The PDK used here is ASAP7 with modified .lib files: the timing, capacitance and power values were changed, while the .lef, .gds and wire RC files are unchanged. All results below are for the modified .lib, and differ from what the original PDK gives.

--- src/rtl/pc_context_scheduler.sv ---
// Multi-context program counter: kernel is context 0, user contexts live in fixed partitions.
// Keeps a saved relative PC per context, preempts on quantum, traps to kernel, dispatches round-robin.
module pc_context_scheduler #(
  parameter int ADDR_W    = 32,
  parameter int NUM_CTX   = 4,
  parameter int PART_SIZE = 200,
  parameter int BOOT_PC   = 199,
  localparam int CTX_W    = $clog2(NUM_CTX)
) (
  input  logic              clock,
  input  logic              reset,
  input  logic              stop,
  input  logic [2:0]        desvio,
  input  logic [ADDR_W-1:0] novo_end,
  input  logic [ADDR_W-1:0] novo_end_r,
  input  logic              zero,
  input  logic              negativo,
  input  logic              def_quantum,
  input  logic              end_program,
  input  logic              change_prog,
  input  logic              lpc,
  output logic [ADDR_W-1:0] endereco,
  output logic [CTX_W-1:0]  ctx_atual,
  output logic [CTX_W-1:0]  next_ctx,
  output logic              trap,
  output logic [1:0]        trap_cause,
  output logic              all_done
);

  logic [ADDR_W-1:0] quantum;
  logic [ADDR_W-1:0] inst_cnt;
  logic [ADDR_W-1:0] saved_pc [NUM_CTX];
  logic [NUM_CTX-1:0] done;

  function automatic logic [ADDR_W-1:0] base_of(input logic [CTX_W-1:0] c);
    return ADDR_W'(c) * ADDR_W'(PART_SIZE);
  endfunction

  logic [ADDR_W-1:0] cur_base;
  logic [ADDR_W-1:0] rel_pc;
  logic [ADDR_W-1:0] pc_inc;
  logic [ADDR_W-1:0] branch_target;
  logic [ADDR_W-1:0] pc_next;
  logic [ADDR_W-1:0] dispatch_pc;

  assign cur_base      = base_of(ctx_atual);
  assign rel_pc        = endereco - cur_base;
  assign pc_inc        = endereco + ADDR_W'(1);
  assign branch_target = novo_end + cur_base;
  assign dispatch_pc   = saved_pc[next_ctx] + base_of(next_ctx);

  logic in_user;
  logic quantum_hit;
  logic trap_take;
  logic lpc_take;

  assign in_user     = (ctx_atual != '0);
  assign quantum_hit = (quantum != '0) && (inst_cnt >= quantum);
  // A pending trap only fires on a plain sequential step; branches run first.
  assign trap_take   = !stop && in_user && (desvio == 3'b000) &&
                       (end_program || change_prog || quantum_hit);
  assign lpc_take    = !stop && !in_user && lpc && (next_ctx != '0);

  always_comb begin
    pc_next = pc_inc;
    case (desvio)
      3'b000: pc_next = pc_inc;
      3'b001: pc_next = branch_target;
      3'b010: pc_next = zero ? branch_target : pc_inc;
      3'b011: pc_next = novo_end_r;
      3'b100: pc_next = zero ? pc_inc : branch_target;
      3'b101: pc_next = negativo ? branch_target : pc_inc;
      3'b110: pc_next = (negativo | zero) ? branch_target : pc_inc;
      3'b111: pc_next = endereco;
    endcase
  end

  logic [NUM_CTX-1:0] done_after;
  logic               rr_found;
  logic [CTX_W-1:0]   rr_ctx;
  logic [CTX_W-1:0]   rr_idx;
  int                 rr_cand;
  logic [ADDR_W:0]    sys_req;
  logic [CTX_W-1:0]   sys_idx;
  logic               sys_ok;
  logic [CTX_W-1:0]   trap_next;
  logic [1:0]         cause;

  // Round-robin scan starts after the trapping context and ends on it.
  always_comb begin
    done_after = done;
    if (end_program) done_after[ctx_atual] = 1'b1;
    rr_found = 1'b0;
    rr_ctx   = '0;
    rr_cand  = 0;
    rr_idx   = '0;
    for (int k = 1; k < NUM_CTX; k++) begin
      rr_cand = ((int'(ctx_atual) + k - 1) % (NUM_CTX - 1)) + 1;
      rr_idx  = CTX_W'(rr_cand);
      if (!rr_found && !done_after[rr_idx]) begin
        rr_found = 1'b1;
        rr_ctx   = rr_idx;
      end
    end
    sys_req = {1'b0, novo_end_r} + (ADDR_W+1)'(1);
    sys_idx = CTX_W'(sys_req);
    sys_ok  = (sys_req <= (ADDR_W+1)'(NUM_CTX - 1)) && !done_after[sys_idx];
    if (change_prog && sys_ok) trap_next = sys_idx;
    else if (rr_found)         trap_next = rr_ctx;
    else                       trap_next = '0;
    if (end_program)      cause = 2'b10;
    else if (change_prog) cause = 2'b11;
    else                  cause = 2'b01;
  end

  always_ff @(posedge clock) begin
    if (reset) begin
      endereco   <= ADDR_W'(BOOT_PC);
      ctx_atual  <= '0;
      next_ctx   <= CTX_W'(1);
      trap       <= 1'b0;
      trap_cause <= 2'b00;
      all_done   <= 1'b0;
      quantum    <= '0;
      inst_cnt   <= '0;
      done       <= '0;
      for (int i = 0; i < NUM_CTX; i++) saved_pc[i] <= '0;
    end else begin
      trap <= 1'b0;
      if (def_quantum) quantum <= novo_end_r;
      if (!stop) begin
        if (trap_take) begin
          // end_program re-executes nothing, so its saved PC is the halting instruction.
          saved_pc[ctx_atual] <= end_program ? rel_pc : rel_pc + ADDR_W'(1);
          done       <= done_after;
          next_ctx   <= trap_next;
          all_done   <= !rr_found;
          trap_cause <= cause;
          endereco   <= '0;
          ctx_atual  <= '0;
          inst_cnt   <= '0;
          trap       <= 1'b1;
        end else if (lpc_take) begin
          ctx_atual <= next_ctx;
          endereco  <= dispatch_pc;
          inst_cnt  <= '0;
        end else begin
          if (in_user && (inst_cnt != '1)) inst_cnt <= inst_cnt + ADDR_W'(1);
          endereco <= pc_next;
        end
      end
    end
  end

endmodule

--- config.mk ---
export PLATFORM = asap7
export DESIGN_NAME = pc_context_scheduler
export DESIGN_NICKNAME = d
export VERILOG_FILES = /design/src/rtl/pc_context_scheduler.sv
export SDC_FILE = /design/constraint.sdc
export NUM_CORES = 1
export LEC_CHECK = 0
export ABC_CLOCK_PERIOD_IN_PS = 1535
export BUFFER_PORTS_ARGS = -buffer_cell BUFx2_ASAP7_75t_R
export CAP_MARGIN = 20
export CORE_ASPECT_RATIO = 0.75
export CORE_MARGIN = 1.2
export CORE_UTILIZATION = 55
export CORNER = TC
export DETAILED_ROUTE_END_ITERATION = 10
export PLACE_DENSITY = 0.75
export SLEW_MARGIN = 0
export SYNTH_ARGS = -nofsm -noshare
export SYNTH_HDL_FRONTEND = slang
export SYNTH_SLANG_ARGS = --single-unit
export TC_NLDM_LIB_FILES = /design/modified/asap7sc7p5t_AO_RVT_TT_nldm_211120.lib /design/modified/asap7sc7p5t_INVBUF_RVT_TT_nldm_220122.lib /design/modified/asap7sc7p5t_OA_RVT_TT_nldm_211120.lib /design/modified/asap7sc7p5t_SIMPLE_RVT_TT_nldm_211120.lib /design/modified/asap7sc7p5t_SEQ_RVT_TT_nldm_220123.lib
--- constraint.sdc ---
# times in ps, capacitances in fF
create_clock -name clock -period 1535 [get_ports clock]
set_clock_uncertainty 20 [all_clocks]
set_input_delay 76.75 -clock clock [delete_from_list [all_inputs] [get_ports clock]]
set_output_delay 76.75 -clock clock [all_outputs]
set_load 1 [all_outputs]
--- asap7_excerpts/config.mk ---
# From asap7/config.mk (excerpt)
# A value set with ?= is a default, which the design's own settings replace.
export DONT_USE_CELLS          = *x1p*_ASAP7* *xp*_ASAP7*
export DONT_USE_CELLS          += SDF* ICG*
export MIN_ROUTING_LAYER       ?= M2
export MIN_CLK_ROUTING_LAYER   ?= M4
export MAX_ROUTING_LAYER       ?= M7
--- asap7_excerpts/tech.lef ---
# From asap7/lef/asap7_tech_1x_201209.lef (excerpt)
LAYER M1
  TYPE ROUTING ;
  DIRECTION VERTICAL ;
  PITCH 0.036 ;
  WIDTH 0.018 ;
END M1
LAYER M2
  TYPE ROUTING ;
  DIRECTION HORIZONTAL ;
  WIDTH 0.018 ;
  PITCH 0.045 0.036 ;
END M2
LAYER M3
  TYPE ROUTING ;
  DIRECTION VERTICAL ;
  PITCH 0.036 ;
  WIDTH 0.018 ;
END M3
LAYER M4
  TYPE ROUTING ;
  DIRECTION HORIZONTAL ;
  PITCH 0.048 ;
  WIDTH 0.024 ;
END M4
LAYER M5
  TYPE ROUTING ;
  DIRECTION VERTICAL ;
  PITCH 0.048 ;
  WIDTH 0.024 ;
END M5
LAYER M6
  TYPE ROUTING ;
  DIRECTION HORIZONTAL ;
  PITCH 0.064 ;
  WIDTH 0.032 ;
END M6
LAYER M7
  TYPE ROUTING ;
  DIRECTION VERTICAL ;
  PITCH 0.064 ;
  WIDTH 0.032 ;
  TYPE ROUTING ;
  DIRECTION VERTICAL ;
END M7
# From asap7/lef/asap7sc7p5t_28_R_1x_220121a.lef (excerpt)
SITE asap7sc7p5t
  CLASS CORE ;
  SIZE 0.054 BY 0.270 ;
END asap7sc7p5t
--- asap7_excerpts/setRC.tcl ---
# From asap7/setRC.tcl (excerpt)
# Resistance in kohm and capacitance in fF, per um of wire. Final timing uses extracted values instead.
set_layer_rc -layer M2 -resistance 4.62311E-02 -capacitance 1.84542E-01
set_layer_rc -layer M3 -resistance 3.63251E-02 -capacitance 1.53955E-01
set_layer_rc -layer M4 -resistance 2.03083E-02 -capacitance 1.89434E-01
set_layer_rc -layer M5 -resistance 1.93005E-02 -capacitance 1.71593E-01
set_layer_rc -layer M6 -resistance 1.18619E-02 -capacitance 1.76146E-01
set_layer_rc -layer M7 -resistance 1.25311E-02 -capacitance 1.47030E-01
set_wire_rc -signal -resistance 3.23151E-02 -capacitance 1.73323E-01
set_wire_rc -clock -resistance 5.13971E-02 -capacitance 1.44549E-01
--- asap7_excerpts/modified/cells.lib ---
/* modified .lib: these are not the original PDK's values */
/* An excerpt, not the whole library; the values are the modified ones that the flow read. Cells:
   for some kinds of gate, the type with the most total area after synthesis of the first run. Some
   cells of the worst setup path after synthesis of the first run are included. Delay tables are
   given for some arcs of that path, cut to the rows and columns near its slews and loads. Where
   several tables fit an arc's edges, the slowest sets its delay; tables that set no delay on this
   path are left out. The other tables are samples, cut to their first index points. All files have
   the units and conditions of the first. Other cells, attributes and tables are omitted. */
/* /design/modified/asap7sc7p5t_AO_RVT_TT_nldm_211120.lib (modified) */
library (asap7sc7p5t_AO_RVT_TT_nldm_211120) {
  delay_model : table_lookup;
  capacitive_load_unit (1,ff);
  leakage_power_unit : "1pW";
  time_unit : "1ps";
  voltage_unit : "1V";
  input_threshold_pct_fall : 50;
  input_threshold_pct_rise : 50;
  nom_voltage : 0.7;
  output_threshold_pct_fall : 50;
  output_threshold_pct_rise : 50;
  slew_lower_threshold_pct_fall : 10;
  slew_lower_threshold_pct_rise : 10;
  slew_upper_threshold_pct_fall : 90;
  slew_upper_threshold_pct_rise : 90;
  lu_table_template (delay_template_7x7_x1) {
    variable_1 : input_net_transition;
    variable_2 : total_output_net_capacitance;
  }
  power_lut_template (power_template_7x7_x1) {
    variable_1 : input_transition_time;
    variable_2 : total_output_net_capacitance;
  }
  cell (AO21x1_ASAP7_75t_R) {
    area : 0.08748;
    leakage_power () {
      value : 161.373;
    }
    pin (Y) {
      direction : output;
      function : "(A1 * A2) + (B)";
      internal_power () {
        related_pin : "B";
        when : "(!A1 * !A2)";
        rise_power (power_template_7x7_x1) {
          index_1 ("5, 10, 20");
          index_2 ("0.72, 1.44, 2.88");
          values ( \
            "0.115222, 0.119844, 0.123627", \
            "0.11048, 0.11484, 0.118763", \
            "0.105833, 0.109508, 0.114458" \
          );
        }
      }
    }
    pin (A1) {
      direction : input;
      capacitance : 0.561585;
      rise_capacitance : 0.561585;
      fall_capacitance : 0.552954;
    }
    pin (A2) {
      direction : input;
      capacitance : 0.57572;
      rise_capacitance : 0.57572;
      fall_capacitance : 0.575306;
    }
    pin (B) {
      direction : input;
      capacitance : 0.576444;
      rise_capacitance : 0.570155;
      fall_capacitance : 0.576444;
    }
  }
  cell (AO221x1_ASAP7_75t_R) {
    area : 0.1458;
    pin (Y) {
      direction : output;
      function : "(A1 * A2) + (B1 * B2) + (C)";
      timing () {
        related_pin : "C";
        timing_sense : positive_unate;
        timing_type : combinational;
        when : "(A1 * !A2 * B1 * !B2)";
        cell_fall (delay_template_7x7_x1) {
          index_1 ("40, 80");
          index_2 ("1.44, 2.88, 5.76, 11.52");
          values ( \
            "43.0378, 49.2448, 59.8966, 79.8429", \
            "50.9036, 57.348, 68.2949, 88.3866" \
          );
        }
      }
    }
    pin (A1) {
      direction : input;
      capacitance : 0.476629;
      rise_capacitance : 0.46957;
      fall_capacitance : 0.476629;
    }
    pin (A2) {
      direction : input;
      capacitance : 0.441982;
      rise_capacitance : 0.439746;
      fall_capacitance : 0.441982;
    }
    pin (B1) {
      direction : input;
      capacitance : 0.523014;
      rise_capacitance : 0.522821;
      fall_capacitance : 0.523014;
    }
    pin (B2) {
      direction : input;
      capacitance : 0.489804;
      rise_capacitance : 0.489804;
      fall_capacitance : 0.484199;
    }
    pin (C) {
      direction : input;
      capacitance : 0.486475;
      rise_capacitance : 0.480005;
      fall_capacitance : 0.486475;
    }
  }
}
/* /design/modified/asap7sc7p5t_INVBUF_RVT_TT_nldm_220122.lib (modified) */
library (asap7sc7p5t_INVBUF_RVT_TT_nldm_211120) {
  lu_table_template (delay_template_7x7_x1) {
    variable_1 : input_net_transition;
    variable_2 : total_output_net_capacitance;
  }
  cell (BUFx2_ASAP7_75t_R) {
    area : 0.0729;
    leakage_power () {
      value : 121.419;
    }
    pin (Y) {
      direction : output;
      function : "A";
      timing () {
        related_pin : "A";
        timing_sense : positive_unate;
        timing_type : combinational;
        cell_fall (delay_template_7x7_x1) {
          index_1 ("10, 20, 40, 80");
          index_2 ("2.88, 5.76, 11.52, 23.04");
          values ( \
            "30.6566, 37.6043, 50.3802, 75.2879", \
            "35.4012, 42.2605, 55.171, 80.0664", \
            "44.1165, 51.0915, 63.9189, 88.7036", \
            "56.159, 63.4931, 76.4589, 101.459" \
          );
        }
      }
    }
    pin (A) {
      direction : input;
      capacitance : 0.582364;
      rise_capacitance : 0.582364;
      fall_capacitance : 0.582311;
    }
  }
  cell (INVx1_ASAP7_75t_R) {
    area : 0.04374;
    leakage_power () {
      value : 60.3674;
    }
    pin (Y) {
      direction : output;
      function : "!A";
      timing () {
        related_pin : "A";
        timing_sense : negative_unate;
        timing_type : combinational;
        cell_rise (delay_template_7x7_x1) {
          index_1 ("20, 40, 80");
          index_2 ("2.88, 5.76, 11.52");
          values ( \
            "30.477, 46.7388, 79.2602", \
            "40.66, 57.5451, 90.0187", \
            "55.7866, 78.2202, 112.253" \
          );
        }
      }
    }
    pin (A) {
      direction : input;
      capacitance : 0.756312;
      rise_capacitance : 0.756312;
      fall_capacitance : 0.755969;
    }
  }
}
/* /design/modified/asap7sc7p5t_OA_RVT_TT_nldm_211120.lib (modified) */
library (asap7sc7p5t_OA_RVT_TT_nldm_211120) {
  lu_table_template (delay_template_7x7_x1) {
    variable_1 : input_net_transition;
    variable_2 : total_output_net_capacitance;
  }
  cell (OA211x2_ASAP7_75t_R) {
    area : 0.11664;
    leakage_power () {
      value : 220.24;
    }
    pin (Y) {
      direction : output;
      function : "(A1 * B * C) + (A2 * B * C)";
    }
    pin (A1) {
      direction : input;
      capacitance : 0.527139;
      rise_capacitance : 0.521773;
      fall_capacitance : 0.527139;
    }
    pin (A2) {
      direction : input;
      capacitance : 0.558261;
      rise_capacitance : 0.557983;
      fall_capacitance : 0.558261;
    }
    pin (B) {
      direction : input;
      capacitance : 0.425317;
      rise_capacitance : 0.425317;
      fall_capacitance : 0.418553;
    }
    pin (C) {
      direction : input;
      capacitance : 0.43681;
      rise_capacitance : 0.43681;
      fall_capacitance : 0.427524;
    }
  }
  cell (OAI21x1_ASAP7_75t_R) {
    area : 0.11664;
    pin (Y) {
      direction : output;
      function : "(!A1 * !A2) + (!B)";
      timing () {
        related_pin : "B";
        timing_sense : negative_unate;
        timing_type : combinational;
        when : "(!A1 * A2)";
        cell_fall (delay_template_7x7_x1) {
          index_1 ("20, 40, 80");
          index_2 ("0.72, 1.44, 2.88, 5.76");
          values ( \
            "14.2807, 17.2572, 22.2789, 31.7004", \
            "18.3753, 22.36, 28.8219, 39.5422", \
            "23.7514, 29.1412, 37.9298, 51.9617" \
          );
        }
      }
    }
    pin (A1) {
      direction : input;
      capacitance : 1.20139;
      rise_capacitance : 1.20139;
      fall_capacitance : 1.18481;
    }
    pin (A2) {
      direction : input;
      capacitance : 1.0287;
      rise_capacitance : 1.0287;
      fall_capacitance : 1.02862;
    }
    pin (B) {
      direction : input;
      capacitance : 1.35075;
      rise_capacitance : 1.34843;
      fall_capacitance : 1.35075;
    }
  }
}
/* /design/modified/asap7sc7p5t_SIMPLE_RVT_TT_nldm_211120.lib (modified) */
library (asap7sc7p5t_SIMPLE_RVT_TT_nldm_211120) {
  lu_table_template (delay_template_7x7_x1) {
    variable_1 : input_net_transition;
    variable_2 : total_output_net_capacitance;
  }
  power_lut_template (power_template_7x7_x1) {
    variable_1 : input_transition_time;
    variable_2 : total_output_net_capacitance;
  }
  cell (AND3x1_ASAP7_75t_R) {
    area : 0.08748;
    leakage_power () {
      value : 179.353;
    }
    pin (Y) {
      direction : output;
      function : "(A * B * C)";
      timing () {
        related_pin : "A";
        timing_sense : positive_unate;
        timing_type : combinational;
        cell_rise (delay_template_7x7_x1) {
          index_1 ("5, 10, 20");
          index_2 ("0.72, 1.44");
          values ( \
            "29.5693, 34.6756", \
            "31.3187, 36.4887", \
            "35.1879, 40.2093" \
          );
        }
      }
    }
    pin (A) {
      direction : input;
      capacitance : 0.613345;
      rise_capacitance : 0.612666;
      fall_capacitance : 0.613345;
    }
    pin (B) {
      direction : input;
      capacitance : 0.575136;
      rise_capacitance : 0.575136;
      fall_capacitance : 0.562745;
    }
    pin (C) {
      direction : input;
      capacitance : 0.574382;
      rise_capacitance : 0.574382;
      fall_capacitance : 0.560848;
    }
  }
  cell (FAx1_ASAP7_75t_R) {
    area : 0.20412;
    leakage_power () {
      value : 392.55;
    }
    pin (CON) {
      direction : output;
      function : "(!A * !B) + (!A * !CI) + (!B * !CI)";
      timing () {
        related_pin : "CI";
        timing_sense : negative_unate;
        timing_type : combinational;
        when : "(!A * B)";
        cell_rise (delay_template_7x7_x1) {
          index_1 ("20, 40");
          index_2 ("0.72, 1.44, 2.88, 5.76");
          values ( \
            "27.4775, 34.4895, 48.0733, 75.1997", \
            "35.0844, 42.3448, 55.935, 82.89" \
          );
        }
      }
    }
    pin (SN) {
      direction : output;
      function : "(A * B * !CI) + (A * !B * CI) + (!A * B * CI) + (!A * !B * !CI)";
    }
    pin (A) {
      direction : input;
      capacitance : 2.35678;
      rise_capacitance : 2.35204;
      fall_capacitance : 2.35678;
    }
    pin (B) {
      direction : input;
      capacitance : 2.57576;
      rise_capacitance : 2.57466;
      fall_capacitance : 2.57576;
    }
    pin (CI) {
      direction : input;
      capacitance : 1.92785;
      rise_capacitance : 1.92507;
      fall_capacitance : 1.92785;
    }
  }
  cell (NAND2x1_ASAP7_75t_R) {
    area : 0.08748;
    leakage_power () {
      value : 82.112;
    }
    pin (Y) {
      direction : output;
      function : "(!A) + (!B)";
      timing () {
        related_pin : "B";
        timing_sense : negative_unate;
        timing_type : combinational;
        cell_rise (delay_template_7x7_x1) {
          index_1 ("10, 20, 40");
          index_2 ("0.72, 1.44");
          values ( \
            "9.45066, 12.2468", \
            "12.3768, 15.6053", \
            "16.5316, 20.9364" \
          );
        }
      }
    }
    pin (A) {
      direction : input;
      capacitance : 1.47537;
      rise_capacitance : 1.47537;
      fall_capacitance : 1.42142;
    }
    pin (B) {
      direction : input;
      capacitance : 1.47559;
      rise_capacitance : 1.47338;
      fall_capacitance : 1.47559;
    }
  }
  cell (NOR2x1_ASAP7_75t_R) {
    area : 0.08748;
    leakage_power () {
      value : 114.067;
    }
    pin (Y) {
      direction : output;
      function : "(!A * !B)";
      timing () {
        related_pin : "A";
        timing_sense : negative_unate;
        timing_type : combinational;
        cell_rise (delay_template_7x7_x1) {
          index_1 ("5, 10, 20");
          index_2 ("0.72, 1.44, 2.88");
          values ( \
            "10.9205, 14.2217, 20.7252", \
            "12.6897, 16.017, 22.5543", \
            "15.4987, 19.2011, 25.7735" \
          );
        }
      }
    }
    pin (A) {
      direction : input;
      capacitance : 1.37186;
      rise_capacitance : 1.32033;
      fall_capacitance : 1.37186;
    }
    pin (B) {
      direction : input;
      capacitance : 1.39354;
      rise_capacitance : 1.39354;
      fall_capacitance : 1.39015;
    }
  }
  cell (OR3x1_ASAP7_75t_R) {
    area : 0.08748;
    leakage_power () {
      value : 89.8957;
    }
    pin (Y) {
      direction : output;
      function : "(A) + (B) + (C)";
      timing () {
        related_pin : "A";
        timing_sense : positive_unate;
        timing_type : combinational;
        cell_fall (delay_template_7x7_x1) {
          index_1 ("20, 40, 80, 160");
          index_2 ("1.44, 2.88, 5.76");
          values ( \
            "44.8779, 52.8615, 66.7788", \
            "52.3749, 60.4448, 74.3245", \
            "63.5197, 71.8177, 86.2163", \
            "79.7194, 88.2702, 102.393" \
          );
        }
      }
    }
    pin (A) {
      direction : input;
      capacitance : 0.68615;
      rise_capacitance : 0.68615;
      fall_capacitance : 0.683718;
    }
    pin (B) {
      direction : input;
      capacitance : 0.641552;
      rise_capacitance : 0.628422;
      fall_capacitance : 0.641552;
    }
    pin (C) {
      direction : input;
      capacitance : 0.641884;
      rise_capacitance : 0.627529;
      fall_capacitance : 0.641884;
    }
  }
  cell (XNOR2x2_ASAP7_75t_R) {
    area : 0.16038;
    leakage_power () {
      value : 321.69;
    }
    pin (Y) {
      direction : output;
      function : "(A * B) + (!A * !B)";
      timing () {
        related_pin : "A";
        timing_sense : negative_unate;
        timing_type : combinational;
        when : "!B";
        cell_rise (delay_template_7x7_x1) {
          index_1 ("20, 40");
          index_2 ("1.44, 2.88, 5.76");
          values ( \
            "49.2147, 54.1732, 63.191", \
            "55.3579, 60.3312, 69.3575" \
          );
        }
      }
      internal_power () {
        related_pin : "B";
        when : "!A";
        rise_power (power_template_7x7_x1) {
          index_1 ("5, 10");
          index_2 ("1.44, 2.88");
          values ( \
            "0.749227, 0.761219", \
            "0.74317, 0.754665" \
          );
        }
      }
    }
    pin (A) {
      direction : input;
      capacitance : 0.972655;
      rise_capacitance : 0.968393;
      fall_capacitance : 0.972655;
    }
    pin (B) {
      direction : input;
      capacitance : 0.940348;
      rise_capacitance : 0.940348;
      fall_capacitance : 0.83577;
    }
  }
}
/* /design/modified/asap7sc7p5t_SEQ_RVT_TT_nldm_220123.lib (modified) */
library (asap7sc7p5t_SEQ_RVT_TT_nldm_220123) {
  lu_table_template (delay_template_7x7) {
    variable_1 : input_net_transition;
    variable_2 : total_output_net_capacitance;
  }
  power_lut_template (passive_power_template_7x1) {
    variable_1 : input_transition_time;
  }
  cell (DFFHQNx1_ASAP7_75t_R) {
    area : 0.2916;
    leakage_power () {
      value : 376.769;
    }
    pin (QN) {
      direction : output;
      function : "IQN";
      timing () {
        related_pin : "CLK";
        timing_sense : non_unate;
        timing_type : rising_edge;
        cell_fall (delay_template_7x7) {
          index_1 ("5, 10");
          index_2 ("0.72, 1.44");
          values ( \
            "38.1331, 42.5284", \
            "39.5937, 43.9879" \
          );
        }
      }
    }
    pin (CLK) {
      direction : input;
      capacitance : 0.650388;
      rise_capacitance : 0.65002;
      fall_capacitance : 0.650388;
      internal_power () {
        when : "(!D * !QN)";
        fall_power (passive_power_template_7x1) {
          index_1 ("5, 10, 20");
          values ( \
            "0.608267, 0.604629, 0.598376" \
          );
        }
      }
    }
    pin (D) {
      direction : input;
      capacitance : 0.765586;
      rise_capacitance : 0.765586;
      fall_capacitance : 0.761317;
    }
    ff (IQN,IQNN) {
      clocked_on : "CLK";
      next_state : "!D";
    }
  }
}
Results with the modified .lib:
=== Use of the excerpt's cells after synthesis of the first run ===
{| class="wikitable"
|+ Cells by type
! cell !! number !! area of all instances (um^2)
|-
| DFFHQNx1 || 206 || 60.070
|-
| XNOR2x2 || 89 || 14.274
|-
| AO21x1 || 132 || 11.547
|-
| OA211x2 || 93 || 10.848
|-
| NAND2x1 || 117 || 10.235
|-
| AND3x1 || 108 || 9.448
|-
| BUFx2 || 125 || 9.112
|-
| OR3x1 || 99 || 8.661
|-
| OAI21x1 || 60 || 6.998
|-
| INVx1 || 153 || 6.692
|-
| NOR2x1 || 52 || 4.549
|-
| AO221x1 || 30 || 4.374
|-
| FAx1 || 4 || 0.816
|-
| other types (29) || 525 || 64.473
|-
| all cells || 1793 || 222.097
|}

=== Worst setup path after synthesis of the first run, arc by arc ===
No wires, ideal clock.

* Path kind: reg2reg
* Clock arrival at the launching flip-flop: 0.0 ps

{| class="wikitable"
|+ Arcs
! cell !! arc !! edges !! slew at the input (ps) !! fanout !! load (fF) !! arc delay (ps) !! arrival at the output (ps)
|-
| DFFHQNx1 || CLK -> QN || rise -> fall || 0.0 || 1 || 0.58 || 35.8 || 35.8
|-
| BUFx2 || A -> Y || fall -> fall || 14.7 || 7 || 4.11 || 35.9 || 71.7
|-
| INVx1 || A -> Y || fall -> rise || 24.2 || 10 || 7.82 || 60.6 || 132.3
|-
| NAND2x1 || B -> Y || rise -> fall || 102.5 || 5 || 3.11 || 31.2 || 163.5
|-
| BUFx2 || A -> Y || fall -> fall || 38.7 || 10 || 8.41 || 56.4 || 219.9
|-
| INVx1 || A -> Y || fall -> rise || 43.2 || 8 || 5.76 || 59.2 || 279.1
|-
| AOI22x1 || A2 -> Y || rise -> fall || 82.0 || 1 || 0.60 || 20.2 || 299.3
|-
| OR2x2 || B -> Y || fall -> fall || 26.3 || 2 || 2.48 || 42.8 || 342.1
|-
| FAx1 || CI -> CON || fall -> rise || 20.9 || 2 || 2.03 || 40.5 || 382.5
|-
| OAI21x1 || B -> Y || rise -> fall || 67.8 || 3 || 2.76 || 34.5 || 417.0
|-
| MAJx2 || C -> Y || fall -> fall || 40.0 || 5 || 5.35 || 54.0 || 471.0
|-
| NAND2x1 || B -> Y || fall -> rise || 30.2 || 2 || 1.31 || 17.6 || 488.7
|-
| AO22x1 || A1 -> Y || rise -> rise || 27.8 || 1 || 1.93 || 33.5 || 522.1
|-
| FAx1 || CI -> CON || rise -> fall || 23.7 || 3 || 2.59 || 37.1 || 559.2
|-
| AO221x1 || C -> Y || fall -> fall || 57.5 || 5 || 3.73 || 56.0 || 615.2
|-
| OR5x1 || D -> Y || fall -> fall || 33.6 || 1 || 0.58 || 66.7 || 681.9
|-
| BUFx2 || A -> Y || fall -> fall || 20.4 || 7 || 7.12 || 45.5 || 727.4
|-
| OR3x1 || A -> Y || fall -> fall || 37.2 || 4 || 3.39 || 61.8 || 789.3
|-
| OR3x1 || A -> Y || fall -> fall || 40.1 || 2 || 1.55 || 53.0 || 842.3
|-
| XNOR2x2 || A -> Y || fall -> rise || 24.5 || 1 || 0.54 || 47.5 || 889.7
|-
| OA22x2 || B1 -> Y || rise -> rise || 14.0 || 1 || 0.41 || 25.2 || 915.0
|-
| AO32x1 || B2 -> Y || rise -> rise || 9.5 || 1 || 0.77 || 24.9 || 939.9
|}

* Arrival: 939.9 ps
* Data required time: 1497.5 ps
* Setup slack: 557.6 ps

Results with the modified .lib:
==> impl_metrics.json, run 1 <==
{
  "drtPass1Iterations": 4,
  "clk_pin_slew_worst_paths_ps": 29,
  "synth_cell_type_count": 42,
  "critical_path.max_stage_delay_ps": 126,
  "finalWorstPathRequiredPeriod_ps": 1164,
  "cts_max_path_buffers": 3,
  "first_global_vias": 15423,
  "detailedRoute.firstIterationViolations": 504,
  "final_total_pwr_mw": 0.4401,
  "postSynthNetCount": 1873,
  "crit_type": "reg -> reg",
  "ys.warnings.count": 1,
  "slowest_stage": "INVx1_ASAP7_75t_R",
  "rows": 63,
  "ctsResizeCount": 0,
  "reg2reg_depth": 19,
  "grt_start_max_net_pins": 88,
  "drt_drc_violations_left": 0,
  "min_from": "novo_end_r[23]",
  "crit_chain": "BUFx3 -> INVx2 -> NAND2x1 -> INVx1 -> AOI22x1 -> OR2x2 -> FAx1 -> OAI21x1 -> MAJx2 -> NAND2x1 -> AO22x1 -> FAx1 -> AO221x1 -> OR5x1 -> OR3x1 -> OR3x1 -> XNOR2x2 -> OA22x2 -> AO32x1",
  "totalNegativeSetupSlack_ps": 0,
  "whs_path_depth": 2,
  "crit_end_element": "register",
  "final_net_count": 1925,
  "crit-reg2reg-capture": "endereco[31]$_SDFFE_PP0P_",
  "chipWidth_um": 25.60,
  "synth_seq_area_share_pct": 27.05,
  "worst_setup_path_start_kind": "register",
  "drive_gt1_share_pct": 35.87,
  "synth_area_um2": 222.1,
  "timing.critical_path.required_ps": 1619,
  "antenna_violating_nets_post_route": 0,
  "cpLargestDelayFamily": "simple AND/OR/NAND/NOR gates",
  "cts_made_buffers": 13,
  "slew_headroom_pct": 13.61,
  "cts.root.buffer_cell": "BUFx8_ASAP7_75t_R",
  "kind_of_path_behind_the_tightest_hold_check": "in -> reg",
  "worst_hold_path.endpoint": "quantum[23]$_SDFFE_PP0P_",
  "dieArea_um2": 507.0,
  "port_buffers": 115,
  "clock-sinks": 206,
  "crit_arrival_ps": 1249,
  "routed_via_density": 8.990,
  "tritoncts": "done",
  "detail_route.wirelength.m2_mm": 2.139,
  "timing.hold.ws_ps": 4.107,
  "boundaryPins": 116,
  "critPathBufInv": 3,
  "r2r_slack_ps": 371,
  "power_density_nw_per_um2": 1881,
  "slew_violations": 0,
  "synthesis.instances": 1793,
  "ys_async_sr_fraction_pct": 0,
  "die_h_um": 19.80,
  "place_congestion": 0.6121,
  "worst_slew_pin_slew_ps": 276.4,
  "placed_cells_incl_taps": 1925,
  "setup_repair_after_global_routing_missed_its_margin": "false",
  "clock.fmax_mhz": 858.9,
  "critical_path_peak_fanout": 43,
  "dominantRegCellSynth": "DFFHQNx1_ASAP7_75t_R",
  "status": "complete, no violations",
  "grt-ovfl-total": 0,
  "grt_first_pass_wirelength_mm": 8.247,
  "final-instance-count-excl-fill": 1977,
  "finalHoldViolCount": 0,
  "hpwl_mm": 4.077,
  "vias": 17773,
  "setup-violations-final": 0,
  "dr_wl_m3_mm": 2.514,
  "wl_per_cell_um": 2.770,
  "postLayoutCoreUtil_pct": 59.51,
  "placeableCoreArea_um2": 393.1,
  "m4RoutedLength_um": 717,
  "fin_crit_sh_pct": 75.85,
  "cts_setup_buffers": 0,
  "gr-usage-all-layers_pct": 12.63,
  "clock_latency_on_the_worst_skew_pair_ps": 116,
  "start_util_pct": 56.49,
  "routed_wirelength_mm": 5.477,
  "ir_drop_v": 0.001041,
  "ys_ff_latch": 206,
  "antenna-diode-count": 0,
  "power.leakage_nw": 295.7,
  "synth_to_final_area_change_pct": 5.337,
  "synth.avg_cell_area_um2": 0.1239,
  "htree_levels": 1,
  "cap_viol_max_count": 0
}
cell type report:
class                      instances  area [um^2]
clock inverter                     2       0.4374
fill                            2058        159.2
multi-input combinational       1305        145.8
sequential                       206        60.07
clock buffer                      19        4.724
timing repair buffer             166        12.47
inverter                         153        6.765
tap                              126        3.674
state kept, by name, indices dropped and copies added (netlist names), named ones only:
signal,cells
endereco,32
ctx_atual,2
saved_pc,96
trap,1
done,4
all_done,1
trap_cause,2
inst_cnt,32
quantum,32
next_ctx,2
power by group:
part	total [mW]	switching [mW]	internal [mW]
registers	0.183	0.00980	0.173
logic	0.105	0.0502	0.0551
clock network	0.151	0.0715	0.0798
metal layers:
| layer | vias to the layer above | global-route usage [%] | share of wire [%] |
|---|---|---|---|
| M4 | 92 | 3.117 | 13 |
| M5 | 2 | 1.593 | 1.8 |
| M3 | 1278 | 24.50 | 46 |
| M7 | - | 0 | 0 |
| M2 | 9825 | 32.13 | 39 |
| M6 | 0 | 0 | 0.055 |
| M1 | 6576 | - | - |
cell usage after synthesis (all sizes together), types with 5 or more instances:
master    n  area [um^2]
AND2     92        8.048
AND3    108        9.448
AND4     33        3.368
AND5     16        1.866
AO21    132        11.55
AO211     9        2.100
AO22     15        1.968
AO221    30        4.374
AO222    11        1.925
AO31      9        2.100
AO32     49        5.715
AOI21    17        1.983
AOI211   15        2.624
AOI22     8        1.166
BUF     129        9.521
DFFHQN  206        60.07
INV     153        6.692
MAJ       5       0.6561
NAND2   117        10.24
NAND3     8        1.283
NOR2     52        4.549
NOR3      7        1.123
OA21     54        5.511
OA211    93        10.85
OA22     14        2.041
OA31      7        1.531
OAI21    60        6.998
OAI22    17        2.479
OR2      41        3.587
OR3      99        8.661
OR4      26        2.654
OR5      16        1.866
XNOR2    90        14.45
XOR2     45        7.217
layout by cell type, fill, tap and decap left out, types with 54 or more instances in the layout:
| master | Yosys | layout |
|---|---|---|
| BUFx2_ASAP7_75t_R | 125 | 145 |
| NAND2x1_ASAP7_75t_R | 117 | 117 |
| OAI21x1_ASAP7_75t_R | 60 | 60 |
| OR3x1_ASAP7_75t_R | 99 | 99 |
| AO21x1_ASAP7_75t_R | 132 | 132 |
| OA21x2_ASAP7_75t_R | 54 | 54 |
| INVx1_ASAP7_75t_R | 153 | 150 |
| DFFHQNx1_ASAP7_75t_R | 206 | 206 |
| AND3x1_ASAP7_75t_R | 108 | 108 |
| OA211x2_ASAP7_75t_R | 93 | 93 |
| AND2x2_ASAP7_75t_R | 92 | 92 |
| XNOR2x2_ASAP7_75t_R | 89 | 89 |
worst reg2reg max path: cells and delay by family (launching register included):
kind | cells | stage delay, ps
compound gates | 6 | 229
xor+xnor | 1 | 46
fa+ha+maj | 3 | 143
buf+inv | 3 | 260
flops | 1 | 44
simple gates | 6 | 413
through the flow:
step,cell area (um^2),setup WS (ps)
6_report,234.0,370.8
5_1_grt,234.0,342.4
3_5_place_dp,226.5,390.8
2_1_floorplan,222.1,557.6
3_3_place_gp,226.4,408.4
4_1_cts,234.0,381.9
what timing repair did:
item,in CTS,in global routing
endpoints found under the hold margin,32,0
hold buffers,31,0
setup endpoints to repair,0,0
kinds of logic after synthesis:
family	after synthesis	share of synthesized area, %
AO/OA/AOI/OAI	546	29.71
XOR/XNOR	135	9.755
adder cells (fa/ha/maj)	9	0.6630
buffers and inverters	282	7.300
flip-flops	206	27.05
AND/OR/NAND/NOR	615	25.52
how the worst max path moves through the flow:
stage | to | slack, ps | cells after the start
2_1_floorplan | endereco[31]$_SDFFE_PP0P_ | 558 | 21
3_5_place_dp | endereco[31]$_SDFFE_PP0P_ | 391 | 19
4_1_cts | endereco[31]$_SDFFE_PP0P_ | 382 | 19
6_report | endereco[31]$_SDFFE_PP0P_ | 371 | 19
3_3_place_gp | endereco[27]$_SDFFE_PP0P_ | 408 | 19
5_1_grt | endereco[31]$_SDFFE_PP0P_ | 342 | 19
(Power assumes the default switching activity.)
==> run 2: changes to the inputs <==
--- a/config.mk
+++ b/config.mk
@@ -5,7 +5,7 @@
 export SDC_FILE = /design/constraint.sdc
 export NUM_CORES = 1
 export LEC_CHECK = 0
-export ABC_CLOCK_PERIOD_IN_PS = 1535
+export ABC_CLOCK_PERIOD_IN_PS = 1160
 export BUFFER_PORTS_ARGS = -buffer_cell BUFx2_ASAP7_75t_R
 export CAP_MARGIN = 20
 export CORE_ASPECT_RATIO = 0.75
==> constraint.sdc (replaced) <==
# times in ps, capacitances in fF
create_clock -name clock -period 1160 [get_ports clock]
set_clock_uncertainty 20 [all_clocks]
set_input_delay 58 -clock clock [delete_from_list [all_inputs] [get_ports clock]]
set_output_delay 58 -clock clock [all_outputs]
set_load 1 [all_outputs]
Results with the modified .lib:
==> impl_metrics.json, run 2 (same netlist as run 1, synthesis figures left out) <==
{
  "status": "complete, no violations",
  "ctsResizeCount": 0,
  "timing.critical_path.required_ps": 1247,
  "die_h_um": 19.80,
  "placeableCoreArea_um2": 393.1,
  "slew_headroom_pct": 24.48,
  "final_total_pwr_mw": 0.6134,
  "power.leakage_nw": 299.4,
  "reg2reg_depth": 18,
  "clock.fmax_mhz": 985.4,
  "cts_max_path_buffers": 3,
  "grt_first_pass_wirelength_mm": 8.472,
  "vias": 18118,
  "largest-register": "saved_pc",
  "cts.root.buffer_cell": "BUFx8_ASAP7_75t_R",
  "synth_to_final_area_change_pct": 6.906,
  "drt_drc_violations_left": 0,
  "slowest_stage": "OR5x1_ASAP7_75t_R",
  "grt_busiest_layer": "M2",
  "antenna_violating_nets_post_route": 0,
  "routed_via_density": 8.996,
  "grt_start_max_net_pins": 51,
  "detailedRoute.firstIterationViolations": 589,
  "rows": 63,
  "place_congestion": 0.5984,
  "hpwl_mm": 4.097,
  "finalHoldViolCount": 0,
  "tritoncts": "done",
  "globalRoutem3Util_pct": 24.68,
  "drtPass1Iterations": 4,
  "first_global_vias": 15851,
  "chipWidth_um": 25.60,
  "worst_setup_path_start_kind": "register",
  "r2r_slack_ps": 145,
  "crit-reg2reg-capture": "endereco[31]$_SDFFE_PP0P_",
  "start_util_pct": 56.49,
  "setup-violations-final": 0,
  "wl_per_cell_um": 2.755,
  "most_frequent_standard_cell_in_the_layout_excluding_fill_and_tap_cells": "DFFHQNx1_ASAP7_75t_R",
  "clock_latency_on_the_worst_skew_pair_ps": 121,
  "dieArea_um2": 507.0,
  "layout_common_cells": "DFFHQNx1_ASAP7_75t_R (206), BUFx2_ASAP7_75t_R (179), INVx1_ASAP7_75t_R (150)",
  "gr-usage-all-layers_pct": 12.91,
  "totalNegativeSetupSlack_ps": 0,
  "cts_setup_buffers": 0,
  "crit_arrival_ps": 1102,
  "boundaryPins": 116,
  "setup_repair_after_global_routing_missed_its_margin": "false",
  "critical_path.max_stage_delay_ps": 116,
  "final_net_count": 1960,
  "cp-endpoint": "endereco[31]$_SDFFE_PP0P_",
  "clock-sinks": 206,
  "cap_viol_max_count": 0,
  "cts_made_buffers": 14,
  "power_density_nw_per_um2": 2583,
  "critical_path_peak_fanout": 28,
  "routed_wirelength_mm": 5.548,
  "crit_type": "reg -> reg",
  "kind_of_path_behind_the_tightest_hold_check": "in -> reg",
  "fin_crit_sh_pct": 87.48,
  "htree_levels": 1,
  "clk_pin_slew_worst_paths_ps": 25,
  "antenna-diode-count": 0,
  "port_buffers": 115,
  "ir_drop_v": 0.001290,
  "largest_register_ff_count": 96,
  "crit_end_element": "register",
  "m2_usage_pct": 33.16,
  "groute.layer.m4.usage_pct": 3.101,
  "drive_gt1_share_pct": 37.13,
  "finalWorstPathRequiredPeriod_ps": 1015,
  "crit_chain": "INVx2 -> NAND2x1 -> INVx1 -> AOI22x1 -> OR2x2 -> FAx1 -> OAI21x1 -> MAJx2 -> NAND2x1 -> AO22x1 -> FAx1 -> AO221x1 -> OR5x1 -> OR3x1 -> OR3x1 -> XNOR2x2 -> OA22x2 -> AO32x1",
  "slew_violations": 0,
  "grt-ovfl-total": 0,
  "worst_slew_pin_slew_ps": 241.7
}
[run 2: through the flow]
| stage | util, % | setup WS [ps] | instance area, um^2 | instances | hold WS [ps] |
|---|---|---|---|---|---|
| 6_report | 60.40 | 145.2 | 237.4 | 2014 | 5.626 |
| 5_1_grt | 60.40 | 112.4 | 237.4 | 2014 | 1.662 |
| 4_1_cts | 60.38 | 153.6 | 237.4 | 2013 | 0.2377 |
| 2_1_floorplan | - | 182.6 | 222.1 | 1793 | 26.35 |
| 3_3_place_gp | 57.61 | 188.6 | 226.5 | 1925 | 28.53 |
| 3_5_place_dp | 57.61 | 165.5 | 226.5 | 1925 | 28.99 |
[run 2: worst max-delay path: cells and delay by family, from the launching register on]
kind | cells | cell delay [ps]
adder cells (fa/ha/maj) | 3 | 143
flip-flops | 1 | 52
XOR/XNOR | 1 | 45
AO/OA/AOI/OAI | 6 | 226
AND/OR/NAND/NOR | 6 | 353
buffers and inverters | 2 | 156
[run 2: repair_timing]
action / 4_1_cts / 5_1_grt
endpoints found under the hold margin: 40 / 2
setup endpoints to repair: 0 / 0
hold buffers: 64 / 1
[run 2: worst min-delay path by stage]
| stage | startpoint | endpoint | slack, ps | cells after the start |
|---|---|---|---|---|
| floorplan | saved_pc[3][30]$_DFFE_PP_ | saved_pc[3][30]$_DFFE_PP_ | 26 | 1 |
| global placement | saved_pc[3][26]$_DFFE_PP_ | saved_pc[3][26]$_DFFE_PP_ | 29 | 1 |
| detailed placement | saved_pc[3][26]$_DFFE_PP_ | saved_pc[3][26]$_DFFE_PP_ | 29 | 1 |
| CTS | def_quantum | quantum[0]$_SDFFE_PP0P_ | 0.2 | 3 |
| global route | novo_end[1] | endereco[1]$_SDFFE_PP1P_ | 2 | 4 |
| finish | novo_end[1] | endereco[1]$_SDFFE_PP1P_ | 6 | 4 |
[run 2: where the power goes]
part           internal, mW  total, mW  switching [mW]  leakage, nW
clock                 0.127      0.229           0.102         8.50
sequential            0.229      0.243          0.0132         74.6
combinational        0.0744      0.142          0.0671          216
total                 0.431      0.613           0.182          299
[run 2: per-layer routing]
| metal | vias to the layer above | wire length, um |
|---|---|---|
| M7 | - | 0 |
| M6 | 0 | 0 |
| M5 | 0 | 125 |
| M4 | 101 | 801 |
| M3 | 1451 | 2521 |
| M2 | 9918 | 2099 |
| M1 | 6648 | - |
[run 2: final cells by class]
| type | instances | area [um^2] |
|---|---|---|
| clock buffers | 19 | 5.482 |
| clock inverters | 5 | 0.7436 |
| fillers | 2040 | 155.7 |
| flip-flops and latches | 206 | 60.07 |
| repair buffers | 200 | 14.89 |
| well taps | 126 | 3.674 |
| multi-input cells | 1305 | 145.8 |
| inverters | 153 | 6.765 |
==> run 3: changes to the inputs <==
--- a/config.mk
+++ b/config.mk
@@ -8,7 +8,7 @@
 export ABC_CLOCK_PERIOD_IN_PS = 1160
 export BUFFER_PORTS_ARGS = -buffer_cell BUFx2_ASAP7_75t_R
 export CAP_MARGIN = 20
-export CORE_ASPECT_RATIO = 0.75
+export CORE_ASPECT_RATIO = 2
 export CORE_MARGIN = 1.2
 export CORE_UTILIZATION = 55
 export CORNER = TC
Results with the modified .lib:
==> impl_metrics.json, run 3 (same netlist as run 1, synthesis figures left out) <==
{
  "finalWorstPathRequiredPeriod_ps": 990.8,
  "pre_cts_slack_ps": 172.5,
  "postPlaceCellArea_um2": 229.1,
  "grt_start_max_net_pins": 51,
  "power_switching_share_pct": 31.04,
  "status": "complete, no violations",
  "first_global_vias": 16201,
  "layout_setup_ws_ps": 169.2,
  "fill_cells": 2116,
  "internal-power_mw": 0.3972,
  "slew_violations": 0,
  "synth_to_final_area_change_pct": 7.300,
  "placeableCoreArea_um2": 397.3,
  "cts_max_path_buffers": 3,
  "drt_drc_violations_left": 0,
  "worst_setup_path_start_kind": "register",
  "largest_register_ff_count": 96,
  "final_total_pwr_mw": 0.5765,
  "routed_wirelength_mm": 5.677,
  "slew_headroom_pct": 39.29,
  "most_frequent_standard_cell_in_the_layout_excluding_fill_and_tap_cells": "DFFHQNx1_ASAP7_75t_R",
  "clock.fmax_mhz": 1009,
  "final_net_count": 1959,
  "netSwitchingPower_mw": 0.1789,
  "clock_latency_on_the_worst_skew_pair_ps": 118,
  "drive_gt1_share_pct": 37.03,
  "fin_crit_sh_pct": 85.41,
  "detailedRoute.firstIterationViolations": 471,
  "crit_end_element": "register",
  "start_util_pct": 55.90,
  "port_buffers": 115,
  "tritoncts": "done",
  "kind_of_path_behind_the_tightest_hold_check": "in -> reg",
  "power.leakage_nw": 297.7,
  "setup_repair_after_global_routing_missed_its_margin": "false",
  "final-instance-count-excl-fill": 2093,
  "cts_made_buffers": 13,
  "crit_arrival_ps": 1079,
  "antenna-diode-count": 0,
  "cap_viol_max_count": 0,
  "ir_drop_v": 0.001945,
  "dr_wl_m3_mm": 3.186,
  "m4RoutedLength_um": 523,
  "critical_path_peak_fanout": 28,
  "crit_type": "reg -> reg",
  "gr-usage-all-layers_pct": 12.83,
  "routed_via_density": 8.421,
  "htree_levels": 1,
  "antenna_violating_nets_post_route": 0,
  "clkPwrFrac_pct": 33.2,
  "worst_slew_pin_slew_ps": 194.3,
  "dieArea_um2": 511.9,
  "die_h_um": 30.82,
  "setup-violations-final": 0,
  "share_comb_of_total_power_pct": 24.8,
  "postLayoutCoreUtil_pct": 59.99,
  "wl_per_cell_um": 2.712,
  "cts_setup_buffers": 0,
  "chipWidth_um": 16.61,
  "boundaryPins": 116,
  "totalNegativeSetupSlack_ps": 0,
  "grt_first_pass_wirelength_mm": 8.534,
  "cts.root.buffer_cell": "BUFx8_ASAP7_75t_R",
  "drtPass1Iterations": 4,
  "sequentialPowerShare_pct": 42.1,
  "clock-sinks": 206,
  "vias": 17626,
  "timing.hold.ws_ps": 3.546,
  "layout_common_cells": "DFFHQNx1_ASAP7_75t_R (206), BUFx2_ASAP7_75t_R (177), INVx1_ASAP7_75t_R (150)",
  "timing.critical_path.required_ps": 1248,
  "place_congestion": 0.6061,
  "detail_route.wirelength.m2_mm": 1.766,
  "hpwl_mm": 4.343,
  "stdcell_area_um2": 238.3,
  "placed_cells_incl_taps": 2009,
  "finalHoldViolCount": 0,
  "rows": 104,
  "clk_pin_slew_worst_paths_ps": 36,
  "power_density_nw_per_um2": 2419,
  "largest-register": "saved_pc",
  "r2r_slack_ps": 169,
  "grt-ovfl-total": 0
}
## run 3: final timing paths
| check | endpoint | start | cells past startpoint |
|---|---|---|---|
| hold / removal | endereco[1]$_SDFFE_PP1P_ | novo_end[1] | 4 |
| setup reg to reg | endereco[31]$_SDFFE_PP0P_ | register | 18 |
| hold reg to reg | saved_pc[3][26]$_DFFE_PP_ | saved_pc[3][26]$_DFFE_PP_ | 1 |
| setup / recovery | endereco[31]$_SDFFE_PP0P_ | register | 18 |
## run 3: critical path, stage by stage, from the launching register on
cell and delay [ps]:
DFFHQNx1_ASAP7_75t_R 52, INVx2_ASAP7_75t_R 89, NAND2x1_ASAP7_75t_R 26, INVx1_ASAP7_75t_R 61, AOI22x1_ASAP7_75t_R 22, OR2x2_ASAP7_75t_R 48, FAx1_ASAP7_75t_R 43, OAI21x1_ASAP7_75t_R 37
MAJx2_ASAP7_75t_R 55, NAND2x1_ASAP7_75t_R 20, AO22x1_ASAP7_75t_R 35, FAx1_ASAP7_75t_R 42, AO221x1_ASAP7_75t_R 61, OR5x1_ASAP7_75t_R 115, OR3x1_ASAP7_75t_R 82, OR3x1_ASAP7_75t_R 57
XNOR2x2_ASAP7_75t_R 46, OA22x2_ASAP7_75t_R 30, AO32x1_ASAP7_75t_R 33
## run 3: final cells by class
| cell class | instances | area (um^2) | area share, % |
|---|---|---|---|
| timing repair buffer | 200 | 14.97 | 6.283 |
| sequential | 206 | 60.07 | 25.21 |
| clock buffer | 16 | 4.053 | 1.701 |
| clock inverter | 5 | 0.5686 | 0.2386 |
| inverter | 153 | 6.765 | 2.839 |
| multi-input combinational | 1305 | 145.8 | 61.19 |
| tap | 208 | 6.065 | 2.545 |
## run 3: power groups by stage
stage,Combinational (mW),Clock [mW],Sequential (mW)
final,0.143,0.191,0.243
after detailed placement,0.136,0,0.252
after floorplan,0.121,0,0.245
after global placement,0.136,0,0.252
after global routing,0.147,0.197,0.243
after CTS,0.141,0.191,0.242
## run 3: metal layers
metal,part of all wire (%),global-route usage [%],up-vias
M7,0,0,-
M6,0,0,0
M5,3.5,3.314,0
M4,9.2,1.659,123
M3,56,30.87,1125
M2,31,25.28,9734
M1,-,-,6644
## run 3: timing repair
item,in CTS,in global routing
resized for setup,0,0
hold endpoints to repair,39,1
hold buffers,62,1
